[src/rtl/prog_loader.sv]
`default_nettype none
// +--------------------------------------------------------------------------+
// | prog_loader: streams instruction words into memory, then boots the core  |
// | Revision: 1.0                                                            |
// +--------------------------------------------------------------------------+
module prog_loader #(
  parameter int DATA_W     = 16,
  parameter int ADDR_W     = 32,
  parameter int CNT_W      = 16,
  parameter int RST_CYCLES = 2
) (
  input  logic              clk,
  input  logic              reset,
  input  logic              start,
  input  logic              abort,
  input  logic [ADDR_W-1:0] base_addr,
  input  logic [CNT_W-1:0]  word_count,
  input  logic              in_valid,
  input  logic [DATA_W-1:0] in_data,
  output logic              in_ready,
  output logic              mem_we,
  output logic [ADDR_W-1:0] mem_addr,
  output logic [DATA_W-1:0] mem_wdata,
  output logic              cpu_reset,
  output logic              busy,
  output logic              done,
  output logic              error,
  output logic [DATA_W-1:0] checksum
);

  localparam int HOLD_W = (RST_CYCLES > 1) ? $clog2(RST_CYCLES) : 1;

  typedef enum logic [1:0] {
    S_IDLE = 2'd0,
    S_LOAD = 2'd1,
    S_HOLD = 2'd2,
    S_RUN  = 2'd3
  } state_t;

  state_t            state_q, state_d;
  logic [ADDR_W-1:0] base_q, base_d;
  logic [CNT_W-1:0]  count_q, count_d;
  logic [CNT_W-1:0]  idx_q, idx_d;
  logic [HOLD_W-1:0] hold_q, hold_d;
  logic              mem_we_q, mem_we_d;
  logic [ADDR_W-1:0] mem_addr_q, mem_addr_d;
  logic [DATA_W-1:0] mem_wdata_q, mem_wdata_d;
  logic [DATA_W-1:0] checksum_q, checksum_d;
  logic              error_q, error_d;
  logic              xfer;

  always_comb begin
    state_d     = state_q;
    base_d      = base_q;
    count_d     = count_q;
    idx_d       = idx_q;
    hold_d      = hold_q;
    mem_we_d    = 1'b0;
    mem_addr_d  = mem_addr_q;
    mem_wdata_d = mem_wdata_q;
    checksum_d  = checksum_q;
    error_d     = 1'b0;
    xfer        = in_valid && (state_q == S_LOAD);

    // A word accepted at this edge is written even if abort also fires.
    if (xfer) begin
      mem_we_d    = 1'b1;
      mem_addr_d  = base_q + ADDR_W'(idx_q);
      mem_wdata_d = in_data;
      checksum_d  = checksum_q + in_data;
      idx_d       = idx_q + CNT_W'(1);
    end

    case (state_q)
      S_IDLE, S_RUN: begin
        if (start) begin
          if (word_count == '0) begin
            error_d = 1'b1;
          end else begin
            base_d     = base_addr;
            count_d    = word_count;
            idx_d      = '0;
            checksum_d = '0;
            state_d    = S_LOAD;
          end
        end
      end
      S_LOAD: begin
        if (abort) begin
          state_d = S_IDLE;
        end else if (xfer && (idx_q == count_q - CNT_W'(1))) begin
          state_d = S_HOLD;
          hold_d  = '0;
        end
      end
      S_HOLD: begin
        if (abort) begin
          state_d = S_IDLE;
        end else if (hold_q == HOLD_W'(RST_CYCLES - 1)) begin
          state_d = S_RUN;
        end else begin
          hold_d = hold_q + HOLD_W'(1);
        end
      end
      default: state_d = S_IDLE;
    endcase
  end

  always_ff @(posedge clk) begin
    if (reset) begin
      state_q     <= S_IDLE;
      base_q      <= '0;
      count_q     <= '0;
      idx_q       <= '0;
      hold_q      <= '0;
      mem_we_q    <= 1'b0;
      mem_addr_q  <= '0;
      mem_wdata_q <= '0;
      checksum_q  <= '0;
      error_q     <= 1'b0;
    end else begin
      state_q     <= state_d;
      base_q      <= base_d;
      count_q     <= count_d;
      idx_q       <= idx_d;
      hold_q      <= hold_d;
      mem_we_q    <= mem_we_d;
      mem_addr_q  <= mem_addr_d;
      mem_wdata_q <= mem_wdata_d;
      checksum_q  <= checksum_d;
      error_q     <= error_d;
    end
  end

  assign in_ready  = (state_q == S_LOAD);
  assign busy      = (state_q == S_LOAD) || (state_q == S_HOLD);
  assign done      = (state_q == S_RUN);
  assign cpu_reset = (state_q != S_RUN);
  assign mem_we    = mem_we_q;
  assign mem_addr  = mem_addr_q;
  assign mem_wdata = mem_wdata_q;
  assign checksum  = checksum_q;
  assign error     = error_q;

endmodule
`default_nettype wire
[config.mk]
export PLATFORM = asap7
export DESIGN_NAME = prog_loader
export DESIGN_NICKNAME = d
export VERILOG_FILES = /design/src/rtl/prog_loader.sv
export SDC_FILE = /design/constraint.sdc
export NUM_CORES = 1
export LEC_CHECK = 0
export BUFFER_PORTS_ARGS = -buffer_cell BUFx2_ASAP7_75t_R
export CAP_MARGIN = 20
export CORE_AREA = 1 1 17.3 17.5
export CORNER = BC
export CTS_BUF_LIST = BUFx16f_ASAP7_75t_R
export CTS_CLUSTER_DIAMETER = 25
export CTS_CLUSTER_SIZE = 12
export DETAILED_ROUTE_END_ITERATION = 12
export DIE_AREA = 0 0 18.3 18.5
export HOLD_SLACK_MARGIN = 5.0
export PLACE_DENSITY = 0.66
export SLEW_MARGIN = 20
export SYNTH_ARGS = -nofsm -noshare
export SYNTH_HDL_FRONTEND = slang
export SYNTH_SLANG_ARGS = --single-unit
[constraint.sdc]
# times in ps, capacitances in fF
create_clock -name clk -period 330 [get_ports clk]
set_input_delay 49.5 -clock clk [delete_from_list [all_inputs] [get_ports clk]]
set_output_delay 49.5 -clock clk [all_outputs]
set_load 5 [all_outputs]
==> impl_metrics.csv, run 1 <==
group,metric,value,unit
detailed_routing,final_antenna_net_count,0,
detailed_routing,vias,8399,
pwr,p_leak,93.9,nW
global_routing,m3_usage,16.0,%
critical_path,start_kind,"register",
synth,syn_avg_cell_area,0.128,um2
die,io_pins,139,
global_routing,grt_overflow,0,
pwr,p_per_area,13500,mW/mm2
finish,diodes,0,
clock_network,postCtsHoldBufs,0,
detailed_routing,finalWirelength,2370,um
global_routing,grt_pass1_wl,3760,um
finish,areaGrowthSynthToFinish,15.4,%
synth,syn_nets,993,
min_path,hold_class,"in2reg",
synth,yosysSeqAreaShare,32.9,%
detailed_routing,first_pass_iters,3,
clock_network,cts_sinks,133,
clock_network,htreeDepth,4,
place,place.gp.congestion,0.545,
global_routing,grt_pass1_vias,7801,
clock_network,cts_resized,0,
clock_network,cts_tree,"done",
sta,fin_skew,8.71,ps
clock_network,path_clk_slew,9,ps
die,start_util,44.8,%
critical_path,criticalPathCategory,"reg2reg",
synth,ys_warn_count,1,
finish,layout-drive-gt1-share,46.3,%
synth,ys.flop_type,"DFFHQNx1",
sta,final.setup.worst_slack,12.7,ps
finish,final_cell_mix,"BUFx2 (138), DFFHQNx1 (133), INVx1 (106), NAND2x1 (106), OA211x2 (90)",
detailed_routing,post_drt_wl_per_cell,2.02,um
global_routing,grt-busiest-layer,"M2",
die,die_height,18.5,um
critical_path,path_max_fanout,6,
synth,synthArstFlopShare,0,%
critical_path,cp.required,363,ps
detailed_routing,via_per_inst,7.14,
clock_network,clockRootBuffer,"BUFx16f",
clock_network,cts_buffers,17,
synth,netlist_instances,922,
finish,nets,1118,
sta,setup_violations,0,
sta,fin_crit_sh,96.1,%
clock_network,cts_setup_buffers,0,
critical_path,critical_path.endpoint_type,"register",
finish,fillers,1401,
clock_network,clk_path_buf_depth,2,
sta,rsz0062_at_grt,"no",
global_routing,grt_start_max_net_pins,94,
place,io_buffer_count,138,
die,die_area,339,um2
place,dp_hpwl,1780,um
global_routing,m2_usage,20.8,%
synth,synth_area,118,um2
sta,finalMaxSlewViolations,0,
sta,min_period,317,ps
finish,layout_commonest_cell,"BUFx2",
sta,hold_slack,19.6,ps
die,die_w,18.3,um
die,rows,60,
global_routing,m4_usage,2.54,%
sta,fin_tns_setup,0,ps
die,core,263,um2
detailed_routing,drtIter0Drc,143,
detailed_routing,drcViolationCount,0,
place,place_ws,13.1,ps
global_routing,grt_util_all_layers,8.48,%
sta,fmax,3150,MHz
synth,ys_seq_elements,133,
flow_run,maxCapViolCount,0,
sta,tightest_slew,148,ps
pwr,vdd_drop_max,0.00714,V
critical_path,cp.arrival,350,ps
sta,maxSlewHeadroom,53.8,%
sta,hold_viol,0,
synth,ys_types,41,
outcome,status,"complete, no violations",
clock_network,clk_latency,50,ps
## sequential cells by signal, indices dropped and copies added, names as in the netlist
name,count
error,1
mem_wdata,16
idx_q,16
count_q,16
hold_q,1
state_q,2
base_q,32
checksum,16
mem_we,1
mem_addr,32
## cells by family after synthesis
family / count (synthesis) / share of synthesized area [%]
compound gates: 203 / 20.7
buf+inv: 170 / 8.08
fa+ha+maj: 24 / 2.79
xor+xnor: 82 / 11.1
flops: 133 / 32.9
simple gates: 310 / 24.4
## critical path, cell delays in order, from the launching register on
cell      delay (ps)
DFFHQNx1          39
INVx1             16
FAx1              21
MAJx2             25
MAJx2             21
OA21x2            20
OR4x1             25
AO21x1            19
AO21x1            28
OR4x1             37
OR5x1             37
NAND3x1           13
## synth_stat cells, types with 12 or more instances
library cell	count	area (um2)
OA211x2	90	10.5
XNOR2x2	47	7.54
AND3x1	46	4.02
AND2x2	32	2.80
MAJx2	22	2.89
OA21x2	19	1.94
INVx1	104	4.55
XOR2x2	35	5.61
DFFHQNx1	133	38.8
OR3x1	34	2.97
BUFx2	59	4.30
AO21x1	30	2.62
NAND2x1	107	9.36
OR4x1	16	1.63
OAI21x1	15	1.75
OR2x2	25	2.19
AOI21x1	12	1.40
## cell type report
| class | instances | area [um2] | share of cell area (%) |
|---|---|---|---|
| clock buffer | 17 | 5.45 | 4.00 |
| clock inverter | 12 | 0.671 | 0.493 |
| inverter | 105 | 4.67 | 3.43 |
| multi-input combinational | 619 | 69.8 | 51.2 |
| sequential | 133 | 38.8 | 28.5 |
| tap | 120 | 3.50 | 2.57 |
| timing repair buffer | 171 | 13.4 | 9.81 |
## stage by stage
step | power [mW] | util (%) | instance area, um2 | std cells
floorplan | 1.02 | - | 118 | 922
global placement | 1.09 | 49.4 | 130 | 1148
detailed placement | 1.09 | 49.4 | 130 | 1148
CTS | 1.84 | 51.7 | 136 | 1177
global route | 1.88 | 51.7 | 136 | 1177
finish | 1.84 | 51.7 | 136 | 1177
## power breakdown
| part | internal, mW | total (mW) | switching, mW |
|---|---|---|---|
| registers | 0.667 | 0.707 | 0.0400 |
| clock network | 0.480 | 0.757 | 0.278 |
| logic | 0.191 | 0.373 | 0.182 |
## metal layers
| layer | part of all wire, % | routed length, um |
|---|---|---|
| M7 | 0 | 0 |
| M5 | 2.9 | 68 |
| M4 | 6.3 | 149 |
| M2 | 45 | 1060 |
| M6 | 0 | 0 |
| M3 | 46 | 1090 |
## worst paths after layout
kind / start / cells after the start / slack, ps / endpoint
hold / removal: base_addr[3] / 2 / 20 / base_q[3]
hold reg to reg: mem_wdata[13] / 1 / 42 / mem_wdata[13]
setup / recovery: base_q[1] / 11 / 13 / mem_addr[31]
setup reg to reg: base_q[1] / 11 / 13 / mem_addr[31]
Note: power is estimated with default switching activity, not from simulation.
==> inputs of run 2 (changes only) <==
--- a/config.mk
+++ b/config.mk
@@ -15,7 +15,7 @@
 export DETAILED_ROUTE_END_ITERATION = 12
 export DIE_AREA = 0 0 18.3 18.5
 export HOLD_SLACK_MARGIN = 5.0
-export PLACE_DENSITY = 0.66
+export PLACE_DENSITY = 0.69
 export SLEW_MARGIN = 20
 export SYNTH_ARGS = -nofsm -noshare
 export SYNTH_HDL_FRONTEND = slang
==> constraint.sdc (replaced) <==
# times in ps, capacitances in fF
create_clock -name clk -period 330 [get_ports clk]
set_input_delay 66 -clock clk [delete_from_list [all_inputs] [get_ports clk]]
set_output_delay 66 -clock clk [all_outputs]
set_load 5 [all_outputs]
==> impl_metrics.csv, run 2 (synthesis gave the netlist of run 1 again) <==
group,metric,value,unit
finish,nets,1124,
global_routing,grt_pass1_vias,7914,
min_path,hold_class,"in2reg",
clock_network,postCtsHoldBufs,0,
global_routing,grt_start_max_net_pins,96,
pwr,vdd_drop_max,0.00698,V
sta,fin_tns_setup,0,ps
critical_path,cp_slowest_stage_delay,40,ps
finish,layout_commonest_cell,"BUFx2",
sta,tightest_slew,149,ps
die,die_w,18.3,um
finish,stdcell_area,137,um2
sta,maxSlewHeadroom,53.4,%
detailed_routing,post_drt_wl_per_cell,1.99,um
place,placed_area,130,um2
detailed_routing,first_pass_iters,4,
clock_network,cts_tree,"done",
clock_network,cts_setup_buffers,0,
pwr,p_per_area,14000,mW/mm2
pwr,p_total,1.91,mW
critical_path,slowest_stage,"DFFHQNx1",
die,die_height,18.5,um
die,core,263,um2
clock_network,cts_resized,0,
global_routing,grt_util_all_layers,8.40,%
finish,seq_area,38.8,um2
critical_path,cp_num_buf_inv,1,
pwr,p_leak,95.0,nW
critical_path,critical_path.endpoint_type,"register",
sta,hold_viol,0,
global_routing,grt_pass1_wl,3750,um
detailed_routing,final_antenna_net_count,0,
sta,min_period,318,ps
critical_path,cp.required,370,ps
pwr,p_int,1.40,mW
critical_path,start_kind,"register",
pwr,power_frac_seq,36.8,%
sta,rsz0062_at_grt,"no",
sta,fin_skew,15.6,ps
pwr,p_clk_share,43.7,%
clock_network,path_clk_slew,9,ps
place,place.gp.congestion,0.550,
place,dp_hpwl,1770,um
critical_path,cp_cell_sequence,"INVx1, FAx1, MAJx2, MAJx2, OA21x2, OR4x1, AO21x1, AO21x1, OR4x1, OR5x1, NAND3x1",
critical_path,criticalPathCategory,"reg2reg",
global_routing,grt_overflow,0,
finish,layout-drive-gt1-share,46.7,%
finish,fillers,1366,
pwr,switching_share,27.1,%
finish,final_cell_mix,"BUFx2 (138), DFFHQNx1 (133), INVx1 (106), NAND2x1 (106), OA211x2 (90)",
sta,setup_violations,0,
die,die_area,339,um2
clock_network,clockRootBuffer,"BUFx16f",
sta,fmax,3150,MHz
detailed_routing,drtIter0Drc,175,
place,place_ws,8.04,ps
finish,multiInputGateArea,69.8,um2
place,io_buffer_count,138,
sta,final.setup.worst_slack,12.2,ps
die,io_pins,139,
detailed_routing,finalWirelength,2370,um
detailed_routing,via_per_inst,7.15,
critical_path,crit_family,"simple AND/OR/NAND/NOR gates",
sta,fin_crit_sh,96.3,%
die,rows,60,
clock_network,cts_buffers,17,
detailed_routing,vias,8478,
critical_path,cp.arrival,357,ps
pwr,combPwrFrac,19.5,%
outcome,status,"complete, no violations",
pwr,p_sw,518,uW
detailed_routing,drcViolationCount,0,
finish,areaGrowthSynthToFinish,16.3,%
clock_network,clk_latency,56,ps
finish,diodes,0,
critical_path,path_max_fanout,6,
clock_network,clk_path_buf_depth,2,
sta,finalMaxSlewViolations,0,
die,start_util,44.8,%
flow_run,maxCapViolCount,0,
clock_network,htreeDepth,4,
clock_network,cts_sinks,133,
[run 2: cell types whose count changed in the layout (fill, tap and decap cells not counted)]
cell	delta
INVx5	+1
BUFx3	+6
INVx3	+2
BUFx24	-1
BUFx6f	+1
INVx2	-2
BUFx16f	+2
[run 2: power groups by stage]
| stage | logic, mW | registers [mW] | clock network (mW) |
|---|---|---|---|
| after CTS | 0.374 | 0.706 | 0.838 |
| final | 0.373 | 0.704 | 0.837 |
| after global routing | 0.389 | 0.706 | 0.864 |
| after floorplan | 0.307 | 0.714 | 0 |
| after global placement | 0.371 | 0.720 | 0 |
| after detailed placement | 0.373 | 0.720 | 0 |
[run 2: worst paths after layout]
path         slack [ps]            end           from  depth (start not counted)
min reg2reg          41  mem_wdata[15]  mem_wdata[15]                          1
max                  12   mem_addr[31]      base_q[1]                         11
min                  32     base_q[24]  base_addr[24]                          2
max reg2reg          12   mem_addr[31]      base_q[1]                         11
[run 2: through the flow]
step / hold slack, ps / instances / util [%]
2_1_floorplan: 39.1 / 922 / -
3_3_place_gp: 40.5 / 1154 / 49.5
3_5_place_dp: 40.8 / 1154 / 49.5
4_1_cts: 34.6 / 1186 / 52.1
5_1_grt: 32.7 / 1186 / 52.1
6_report: 32.4 / 1186 / 52.1
[run 2: worst register-to-register path, delay by kind of cell, from the launching register on]
| kind | cells | stage delay, ps |
|---|---|---|
| AOI/OAI and AO/OA | 3 | 68 |
| adders and majority gates | 3 | 68 |
| buffers and inverters | 1 | 17 |
| DFF | 1 | 40 |
| and+or+nand+nor | 4 | 115 |
[run 2: layout make-up]
type                            instances  area share (%)
Clock buffer                           19            4.44
Clock inverter                         13           0.585
Inverter                              105            3.40
Multi-Input combinational cell        619            50.8
Sequential cell                       133            28.3
Tap cell                              120            2.55
Timing Repair Buffer                  177            9.91
[run 2: metal layers]
layer | global-route usage, % | wire (um) | vias to the layer above | part of all wire (%)
M1 | - | - | 3418 | -
M2 | 20.0 | 995 | 4623 | 42
M3 | 16.4 | 1130 | 356 | 48
M4 | 2.25 | 157 | 81 | 6.6
M5 | 2.39 | 79 | 0 | 3.3
M6 | 0 | 0 | 0 | 0
M7 | 0 | 0 | - | 0
==> inputs of run 3 (changes only) <==
--- a/config.mk
+++ b/config.mk
@@ -5,15 +5,16 @@
 export SDC_FILE = /design/constraint.sdc
 export NUM_CORES = 1
 export LEC_CHECK = 0
+export ABC_AREA = 1
 export BUFFER_PORTS_ARGS = -buffer_cell BUFx2_ASAP7_75t_R
 export CAP_MARGIN = 20
-export CORE_AREA = 1 1 17.3 17.5
+export CORE_AREA = 1 1 17.5 17.7
 export CORNER = BC
 export CTS_BUF_LIST = BUFx16f_ASAP7_75t_R
 export CTS_CLUSTER_DIAMETER = 25
 export CTS_CLUSTER_SIZE = 12
 export DETAILED_ROUTE_END_ITERATION = 12
-export DIE_AREA = 0 0 18.3 18.5
+export DIE_AREA = 0 0 18.5 18.7
 export HOLD_SLACK_MARGIN = 5.0
 export PLACE_DENSITY = 0.69
 export SLEW_MARGIN = 20
==> impl_metrics.csv, run 3 <==
group,metric,value,unit
synth,synthTopCellsByArea,"DFFHQNx1 (32%), OA21x2 (12%), XOR2x2 (8.4%), AO21x1 (5.7%), INVx1 (5.5%)",
critical_path,path_max_fanout,9,
synth,syn_avg_cell_area,0.121,um2
clock_network,htreeDepth,4,
synth,synthSimpleGateAreaFrac,21.1,%
critical_path,criticalPathCategory,"reg2reg",
synth,ys_types,36,
place,place.gp.congestion,0.552,
min_path,hold_class,"in2reg",
sta,fin_skew,5.12,ps
sta,final.setup.worst_slack,66.8,ps
synth,synthAdderAreaFrac,1.10,%
detailed_routing,first_pass_iters,4,
detailed_routing,drtIter0Drc,99,
synth,synth_top_area_cell,"DFFHQNx1",
clock_network,cts_buffers,17,
synth,netlist_instances,996,
critical_path,cp.arrival,300,ps
global_routing,grt_start_max_net_pins,68,
synth,ys.flop_type,"DFFHQNx1",
critical_path,crit_family,"simple AND/OR/NAND/NOR gates",
synth,synthArstFlopShare,0,%
outcome,status,"complete, no violations",
critical_path,cp_cell_sequence,"NAND2x2, NOR2x2, NAND2x2, NOR3x2, XOR2x2, NAND2x1, NAND2x1, INVx2, NAND2x2, NOR2x1, AOI21x1, OA21x2",
critical_path,cp_common_cell,"NAND2x2",
pwr,vdd_drop_max,0.00866,V
sta,fin_tns_setup,0,ps
sta,setup_violations,0,
finish,layout-drive-gt1-share,45.2,%
critical_path,critical_path.endpoint_type,"register",
synth,synth-compound-area-share,25.8,%
global_routing,grt_pass1_vias,7776,
sta,finalMaxSlewViolations,0,
clock_network,cts_sinks,133,
die,rows,61,
critical_path,cp_num_buf_inv,1,
clock_network,cts_resized,0,
synth,syn_nets,1067,
synth,yosysSeqAreaShare,32.1,%
synth,synth-xor-area-share,11.5,%
clock_network,path_clk_slew,12,ps
finish,seq_area,38.8,um2
clock_network,clk_latency,48,ps
clock_network,cts_setup_buffers,0,
sta,fmax,3800,MHz
clock_network,cts_tree,"done",
finish,final_core_util,51.7,%
global_routing,grt_overflow,0,
synth,ys_warn_count,1,
die,die_height,18.7,um
critical_path,slowest_stage,"DFFHQNx1",
place,place_ws,59.9,ps
sta,fin_crit_sh,79.8,%
clock_network,clk_path_buf_depth,2,
detailed_routing,final_antenna_net_count,0,
synth,synth_top_area_share,32.1,%
die,die_area,346,um2
synth,ys_seq_elements,133,
pwr,p_leak,97.2,nW
sta,hold_viol,0,
synth,synth_comb_area_leader,"compound AO/OA/AOI/OAI gates",
finish,fillers,1465,
sta,maxSlewHeadroom,71.4,%
place,dp_hpwl,1840,um
synth,synth_area,121,um2
sta,min_period,263,ps
finish,layout_commonest_cell,"INVx1",
pwr,p_total,3.23,mW
clock_network,clockRootBuffer,"BUFx16f",
place,io_buffer_count,138,
detailed_routing,post_drt_wl_per_cell,1.89,um
clock_network,postCtsHoldBufs,0,
pwr,p_per_area,23000,mW/mm2
finish,final_cell_mix,"INVx1 (150), OA21x2 (142), BUFx2 (138), DFFHQNx1 (133), AO21x1 (78)",
synth,ys_top_cells_by_count,"INVx1 (153), OA21x2 (142), DFFHQNx1 (133), AO21x1 (78), NAND2x1 (76)",
die,io_pins,139,
detailed_routing,vias,8381,
global_routing,grt_util_all_layers,8.32,%
critical_path,start_kind,"register",
finish,areaGrowthSynthToFinish,16.2,%
die,die_w,18.5,um
flow_run,maxCapViolCount,0,
detailed_routing,via_per_inst,6.67,
critical_path,cp_slowest_stage_delay,49,ps
die,start_util,44.5,%
critical_path,reg2reg_slack,67,ps
sta,tightest_slew,91.4,ps
critical_path,cp.required,367,ps
finish,nets,1193,
detailed_routing,drcViolationCount,0,
sta,rsz0062_at_grt,"no",
finish,multiInputGateArea,71.7,um2
global_routing,grt_pass1_wl,3740,um
synth,synth_most_common_cell,"INVx1",
detailed_routing,finalWirelength,2380,um
die,core,271,um2
finish,diodes,0,
run 3: changes by cell type after synthesis, sizes merged, moves of 28 or more:
cell / change
OR3: -39
OA211: -66
INV: +53
OA21: +123
NOR2: +61
AOI21: +31
AO21: +48
XOR2: +28
run 3: final cells by class:
class	instances	area share, %
clock buffer	22	5.03
clock inverter	10	0.634
inverter	158	5.01
multi-input combinational	663	51.1
sequential	133	27.7
tap	122	2.54
timing repair buffer	149	7.99
run 3: layer usage:
metal	routed length, um	vias to the layer above	global-route usage, %
M7	0	-	0
M6	0	0	0
M5	73	0	1.96
M4	169	74	2.99
M3	1060	315	15.6
M2	1070	4532	20.1
M1	-	3460	-
run 3: path summary, 6_finish.rpt:
| check | from | endpoint | depth (start not counted) |
|---|---|---|---|
| max | count_q[1] | hold_q | 12 |
| min | base_addr[29] | base_q[29] | 2 |
| max reg2reg | count_q[1] | hold_q | 12 |
| min reg2reg | mem_addr[1] | mem_addr[1] | 1 |
run 3: cell families after synthesis:
family,after synthesis
AOI/OAI and AO/OA,303
DFF,133
xor gates and xnor gates,86
adders and majority gates,9
buffers and inverters,200
and+or+nand+nor,265
run 3: through the flow:
stage	hold WS (ps)	std cells	area [um2]
2_1_floorplan	35.1	996	121
3_3_place_gp	39.5	1225	132
3_5_place_dp	39.8	1225	132
4_1_cts	29.7	1257	140
5_1_grt	30.8	1257	140
6_report	32.2	1257	140
run 3: where the power goes:
group | switching, mW | internal (mW) | leakage, nW
logic | 0.711 | 0.611 | 67.7
registers | 0.108 | 0.853 | 21.7
clock network | 0.322 | 0.623 | 7.84
total | 1.14 | 2.09 | 97.2
run 3: worst reg2reg max path: cells and delay by family, from the launching register on:
kind | cells | stage delay, ps
xor+xnor | 1 | 28
flops | 1 | 49
simple gates | 8 | 140
buf+inv | 1 | 9
compound gates | 2 | 27
